## src/rtl/rf_pkg.sv

```systemverilog
// rf_pkg: shared widths, write-record type and default starvation limit for the register-file write port
package rf_pkg;
  localparam int DATA_W = 32;
  localparam int ADDR_W = 5;
  localparam int STARVE_LIM_DEF = 3;
  typedef struct packed {
    logic [ADDR_W-1:0] rd;
    logic [DATA_W-1:0] data;
  } rf_wr_t;
endpackage

```

## src/rtl/rf_wr_fifo.sv

```systemverilog
// rf_wr_fifo: Q_DEPTH-entry FIFO of pending long-latency register writes, head exposed combinationally
module rf_wr_fifo import rf_pkg::*; #(
  parameter int Q_DEPTH = 2
) (
  input  logic   clk,
  input  logic   rst_n,
  input  logic   push,
  input  logic   pop,
  input  rf_wr_t din,
  output rf_wr_t head,
  output logic   full,
  output logic   empty
);
  localparam int AW = $clog2(Q_DEPTH);
  rf_wr_t mem_q [Q_DEPTH];
  rf_wr_t mem_d [Q_DEPTH];
  logic [AW:0] wp_q, wp_d, rp_q, rp_d;
  logic do_push, do_pop;
  always_comb begin
    full = (wp_q[AW] != rp_q[AW]) && (wp_q[AW-1:0] == rp_q[AW-1:0]);
    empty = wp_q == rp_q;
    head = mem_q[rp_q[AW-1:0]];
    do_push = push && !full;
    do_pop = pop && !empty;
    wp_d = wp_q + (AW+1)'(do_push);
    rp_d = rp_q + (AW+1)'(do_pop);
    mem_d = mem_q;
    if (do_push) mem_d[wp_q[AW-1:0]] = din;
  end
  always_ff @(posedge clk or negedge rst_n)
    if (!rst_n) begin
      wp_q <= '0;
      rp_q <= '0;
    end else begin
      wp_q <= wp_d;
      rp_q <= rp_d;
    end
  always_ff @(posedge clk) mem_q <= mem_d;
endmodule

```

## src/rtl/rf_wport_arbiter.sv

```systemverilog
// rf_wport_arbiter: shares the RF write port between WB and a buffered long-latency unit, with RAW/WAW scoreboard
// Optional statistics counters enabled by RF_WPORT_STATS_EN.
module rf_wport_arbiter import rf_pkg::*; #(
  parameter int Q_DEPTH = 2,
  parameter int STARVE_LIM = STARVE_LIM_DEF
) (
  input  logic              clk,
  input  logic              rst_n,
  input  logic              wb_valid,
  input  logic [ADDR_W-1:0] wb_rd,
  input  logic [DATA_W-1:0] wb_data,
  output logic              pipe_hold,
  input  logic              lu_valid,
  output logic              lu_ready,
  input  logic [ADDR_W-1:0] lu_rd,
  input  logic [DATA_W-1:0] lu_data,
  input  logic              claim_valid,
  input  logic [ADDR_W-1:0] claim_rd,
  input  logic [ADDR_W-1:0] chk_rs,
  input  logic [ADDR_W-1:0] chk_rt,
  input  logic [ADDR_W-1:0] chk_rd,
  output logic              stall,
  output logic              rf_we,
  output logic [ADDR_W-1:0] rf_rd,
  output logic [DATA_W-1:0] rf_wdata
`ifdef RF_WPORT_STATS_EN
  ,
  output logic [15:0]       stat_hold_cnt,
  output logic [15:0]       stat_lu_wr_cnt
`endif
);
  localparam int SW = $clog2(STARVE_LIM + 1);
  localparam int NREG = 1 << ADDR_W;
  rf_wr_t head, lu_wr;
  logic full, empty, wb_live, grant, push;
  logic [SW-1:0] starve_q, starve_d;
  logic [NREG-1:0] busy_q, busy_d;
  rf_wr_fifo #(.Q_DEPTH(Q_DEPTH)) u_fifo (
    .clk(clk), .rst_n(rst_n), .push(push), .pop(grant), .din(lu_wr),
    .head(head), .full(full), .empty(empty)
  );
  // WB is masked while in reset so the port stays quiet during reset
  always_comb begin
    wb_live = rst_n && wb_valid && (wb_rd != '0);
    lu_ready = !full;
    lu_wr = '{rd: lu_rd, data: lu_data};
    push = lu_valid && !full && (lu_rd != '0);
    grant = !empty && (!wb_live || starve_q == SW'(STARVE_LIM));
    rf_we = grant || wb_live;
    rf_rd = grant ? head.rd : wb_rd;
    rf_wdata = grant ? head.data : wb_data;
    pipe_hold = grant && wb_live;
    stall = busy_q[chk_rs] | busy_q[chk_rt] | busy_q[chk_rd];
    starve_d = (grant || empty) ? '0 : (starve_q == SW'(STARVE_LIM) ? starve_q : starve_q + SW'(1));
    busy_d = busy_q;
    if (grant) busy_d[head.rd] = 1'b0;
    if (claim_valid) busy_d[claim_rd] = 1'b1;
    busy_d[0] = 1'b0;
  end
  always_ff @(posedge clk or negedge rst_n)
    if (!rst_n) begin
      starve_q <= '0;
      busy_q <= '0;
    end else begin
      starve_q <= starve_d;
      busy_q <= busy_d;
    end
`ifdef RF_WPORT_STATS_EN
  logic [15:0] hold_cnt_q, hold_cnt_d, lu_wr_cnt_q, lu_wr_cnt_d;
  always_comb begin
    hold_cnt_d = (pipe_hold && hold_cnt_q != 16'hFFFF) ? hold_cnt_q + 16'd1 : hold_cnt_q;
    lu_wr_cnt_d = (grant && lu_wr_cnt_q != 16'hFFFF) ? lu_wr_cnt_q + 16'd1 : lu_wr_cnt_q;
    stat_hold_cnt = hold_cnt_q;
    stat_lu_wr_cnt = lu_wr_cnt_q;
  end
  always_ff @(posedge clk or negedge rst_n)
    if (!rst_n) begin
      hold_cnt_q <= '0;
      lu_wr_cnt_q <= '0;
    end else begin
      hold_cnt_q <= hold_cnt_d;
      lu_wr_cnt_q <= lu_wr_cnt_d;
    end
`endif
endmodule

```

## config.mk

```make
export PLATFORM = asap7
export DESIGN_NAME = rf_wport_arbiter
export DESIGN_NICKNAME = d
export VERILOG_FILES = /design/src/rtl/rf_pkg.sv /design/src/rtl/rf_wr_fifo.sv /design/src/rtl/rf_wport_arbiter.sv
export SDC_FILE = /design/constraint.sdc
export NUM_CORES = 1
export LEC_CHECK = 0
export BUFFER_PORTS_ARGS = -buffer_cell BUFx2_ASAP7_75t_R
export CAP_MARGIN = 25
export CORE_AREA = 1.2 1.2 12.7 15.8
export CORNER = TC
export CTS_BUF_LIST = BUFx4_ASAP7_75t_R BUFx8_ASAP7_75t_R
export DETAILED_ROUTE_END_ITERATION = 6
export DIE_AREA = 0 0 13.9 17
export PLACE_DENSITY = 0.91
export SETUP_SLACK_MARGIN = 20.0
export SLEW_MARGIN = 20
export SYNTH_ARGS = -nofsm -noshare
export SYNTH_HDL_FRONTEND = slang
export SYNTH_SLANG_ARGS = --single-unit
export TNS_END_PERCENT = 10
```

## constraint.sdc

```tcl
# times in ps, capacitances in fF
create_clock -name clk -period 368 [get_ports clk]
set_input_delay 73.6 -clock clk [delete_from_list [all_inputs] [get_ports clk]]
set_output_delay 73.6 -clock clk [all_outputs]
set_load 3 [all_outputs]
```

==> key figures <==
Placed design
  – Post-place setup slack: -20.5 ps
  – Gpl congestion: 0.563
  – Placed cell area: 109 µm²
  – Placed Cells: 1034
  – Port-buffer cells: 139
  – DP HPWL: 1.60 mm

Min path
  – Hold Crit Class: input pin to flop
  – Hold Startpoint: lu_data[4]

Detailed routing
  – Final ANT Viol Nets: 0
  – Drt first pass iters: 4
  – DR iter-0 viols: 202
  – Routed via count: 7455
  – WL/cell: 2.01 µm
  – Total wire length: 2.14 mm
  – # DRC: 0
  – Vias per inst: 7.01

Timing
  – Worst-Margin Slew: 119 ps
  – Fin. Hold Viols: 0
  – RSZ-0062 raised after global routing: yes
  – Tcrit/Tclk final: 112%
  – Worst slew margin: 62.9%
  – Fmax: 2.44 GHz
  – Fin. max-slew vios: 0
  – Worst hold slack: 22.7 ps
  – Crit path time final: 411 ps
  – Post-Route Setup TNS: -1041 ps
  – Clock Skews: 6.41 ps
  – Final setup fails: 38
  – Setup ws final: -42.7 ps

Synth
  – Syn Inst Count: 752
  – Ranking of synthesized cells by area: DFFHQNx1 (23%), DFFASRHQNx1 (15%), AO21x1 (13%), OA211x2 (9.6%), NAND2x1 (7.9%)
  – Async S/R FF share, synth: 33.3%
  – #FFs+latches synth: 111
  – Top-area cell type share of the netlist area: 23.0%
  – Synth Warn #: 1
  – Post-Synthesis Cell Area: 93.9 µm²
  – Synth cell types: 34
  – Avg Synthesized Cell Area: 0.125 µm²
  – Synth Flop Type: DFFHQNx1
  – Seq/Total Area, Yosys: 37.9%
  – Yosys top cell by area: DFFHQNx1

Global route
  – Vias in the first global route: 7188
  – Gr usage total: 10.8%
  – GRT overflow: 0
  – First-pass GRT wire length: 3.33 mm
  – Largest net degree at the start of global routing: 38

Worst setup path
  – Top cell family by delay on the critical path: compound AO/OA/AOI/OAI gates
  – CP Depth: 7
  – Worst setup endpoint: stall
  – Crit path buffers/inverters: 1
  – Slowest cell delay on critical path: 79 ps
  – Crit-path max FO: 4
  – R2r setup slk: 38 ps
  – R2r startpoint: u_fifo.rp_q[0]
  – CP arrival: 337 ps
  – Reg2Reg Depth: 10
  – CP max stage cell: DFFASRHQNx1
  – RR Endpoint: busy_q[5]
  – Crit. Startpoint: busy_q[5]
  – CP cell instances: NAND2x1, OA211x2, OR3x1, OA211x2, OR3x1, AO221x1, BUFx3
  – Crit end category: output port
  – Crit path launch type: flop
  – WS Path Type: flop to output port
  – CP required: 294 ps

Cells and area
  – Sequential Area: 35.6 µm²
  – Commonest non-fill, non-tap cell in the layout: AO21x1
  – Non-Filler Instances: 1063
  – Post-route cell area: 114 µm²
  – Multi-input logic area: 50.6 µm²
  – Layout cell share with drive strength beyond 1: 36.9%
  – Final core occ: 69.5%
  – Inserted Diodes: 0
  – Most frequent cells in the layout: AO21x1 (138), BUFx2 (101), NAND2x1 (84)
  – Synth-to-Final Area Change: 21.1%
  – # fillers: 799
  – Final #Nets: 1051

Power and ir drop
  – VDD IR max: 6.29 mV
  – Pwr Total: 2.72 mW
  – Lkg Pwr: 86.5 nW
  – PwrDens: 23900 mW/mm²

Status
  – Violated checks: setup timing
  – Status: complete, but fails checks

Die
  – Core area: 164 µm²
  – Initial Util: 57.3%
  – Site row count: 53
  – Die area: 236 µm²
  – Die height: 17 µm
  – Die width: 13.9 µm
  – Ports: 140

Clocking
  – Total CTS buffers: 9
  – Clk slew on worst S/H paths: 33 ps
  – CTS tree: done
  – H-tree Lvls: 3
  – Clk buf depth: 2
  – Clock sink total: 111
  – Clock latency reported for the late side of the worst-skew pair: 68 ps
  – CTS root buf: BUFx4

Job
  – Max-cap viol count: 0
flip-flops by register name, summed over array words and instances (netlist names):
name and flops:
starve_q 2, u_fifo.wp_q 2, u_fifo.mem_q 74, busy_q 31
u_fifo.rp_q 2
cells in the mapped netlist, types with 6 or more instances:
library cell	instances
BUFx12f	6
OR2x2	6
OAI21x1	15
AOI21x1	12
INVx1	79
NOR2x1	81
AND3x1	20
DFFASRHQNx1	37
AND2x2	6
OA211x2	77
BUFx2	24
NAND2x1	85
BUFx3	9
DFFHQNx1	74
OA21x2	18
AO21x2	8
OR3x1	20
AO21x1	143
layer usage:
metal,track usage (%),vias to the layer above,wire (µm)
M7,0,-,0
M6,0,0,0
M5,3.71,0,109
M4,3.90,101,214
M3,24.9,423,1150
M2,20.0,4004,668
M1,-,2927,-
timing repair:
| action | 4_1_cts | 5_1_grt |
|---|---|---|
| hold buffers | 0 | 0 |
| setup endpoints to repair | 39 | 39 |
| cloned | 4 | 2 |
| pin swaps | 10 | 6 |
| gates resized for setup | 65 | 9 |
| setup buffers | 7 | 0 |
power breakdown:
part	leakage (nW)	switching [mW]	internal (mW)	total [mW]
logic	61.1	0.830	0.887	1.72
registers	23.7	0.155	0.670	0.826
clock network	1.73	0.121	0.0538	0.175
total	86.5	1.11	1.61	2.72
kinds of logic (layout without fill, tap and decap cells):
logic type	after synthesis	after routing	share of synthesized area, %
DFF	111	111	37.9
AOI/OAI and AO/OA	281	281	30.3
other	1	37	0.0466
xor gates and xnor gates	8	8	1.38
and+or+nand+nor	230	230	21.9
buffers and inverters	121	290	8.49
how the worst min path moves through the flow:
stage,endpoint,slack [ps],cells past startpoint
floorplan,busy_q[10],52,0
global placement,u_fifo.mem_q[31],67,2
detailed placement,u_fifo.mem_q[31],68,2
CTS,u_fifo.mem_q[3],21,2
global route,u_fifo.mem_q[4],18,2
finish,u_fifo.mem_q[41],23,2
final cells by class:
cell class	count	area share (%)
repair buffers	195	15.5
inverters	79	3.13
tie cells	37	1.42
flip-flops and latches	111	31.3
multi-input cells	519	44.4
well taps	106	2.72
clock inverters	7	0.692
clock buffers	9	0.807
(Power assumes the default switching activity.)
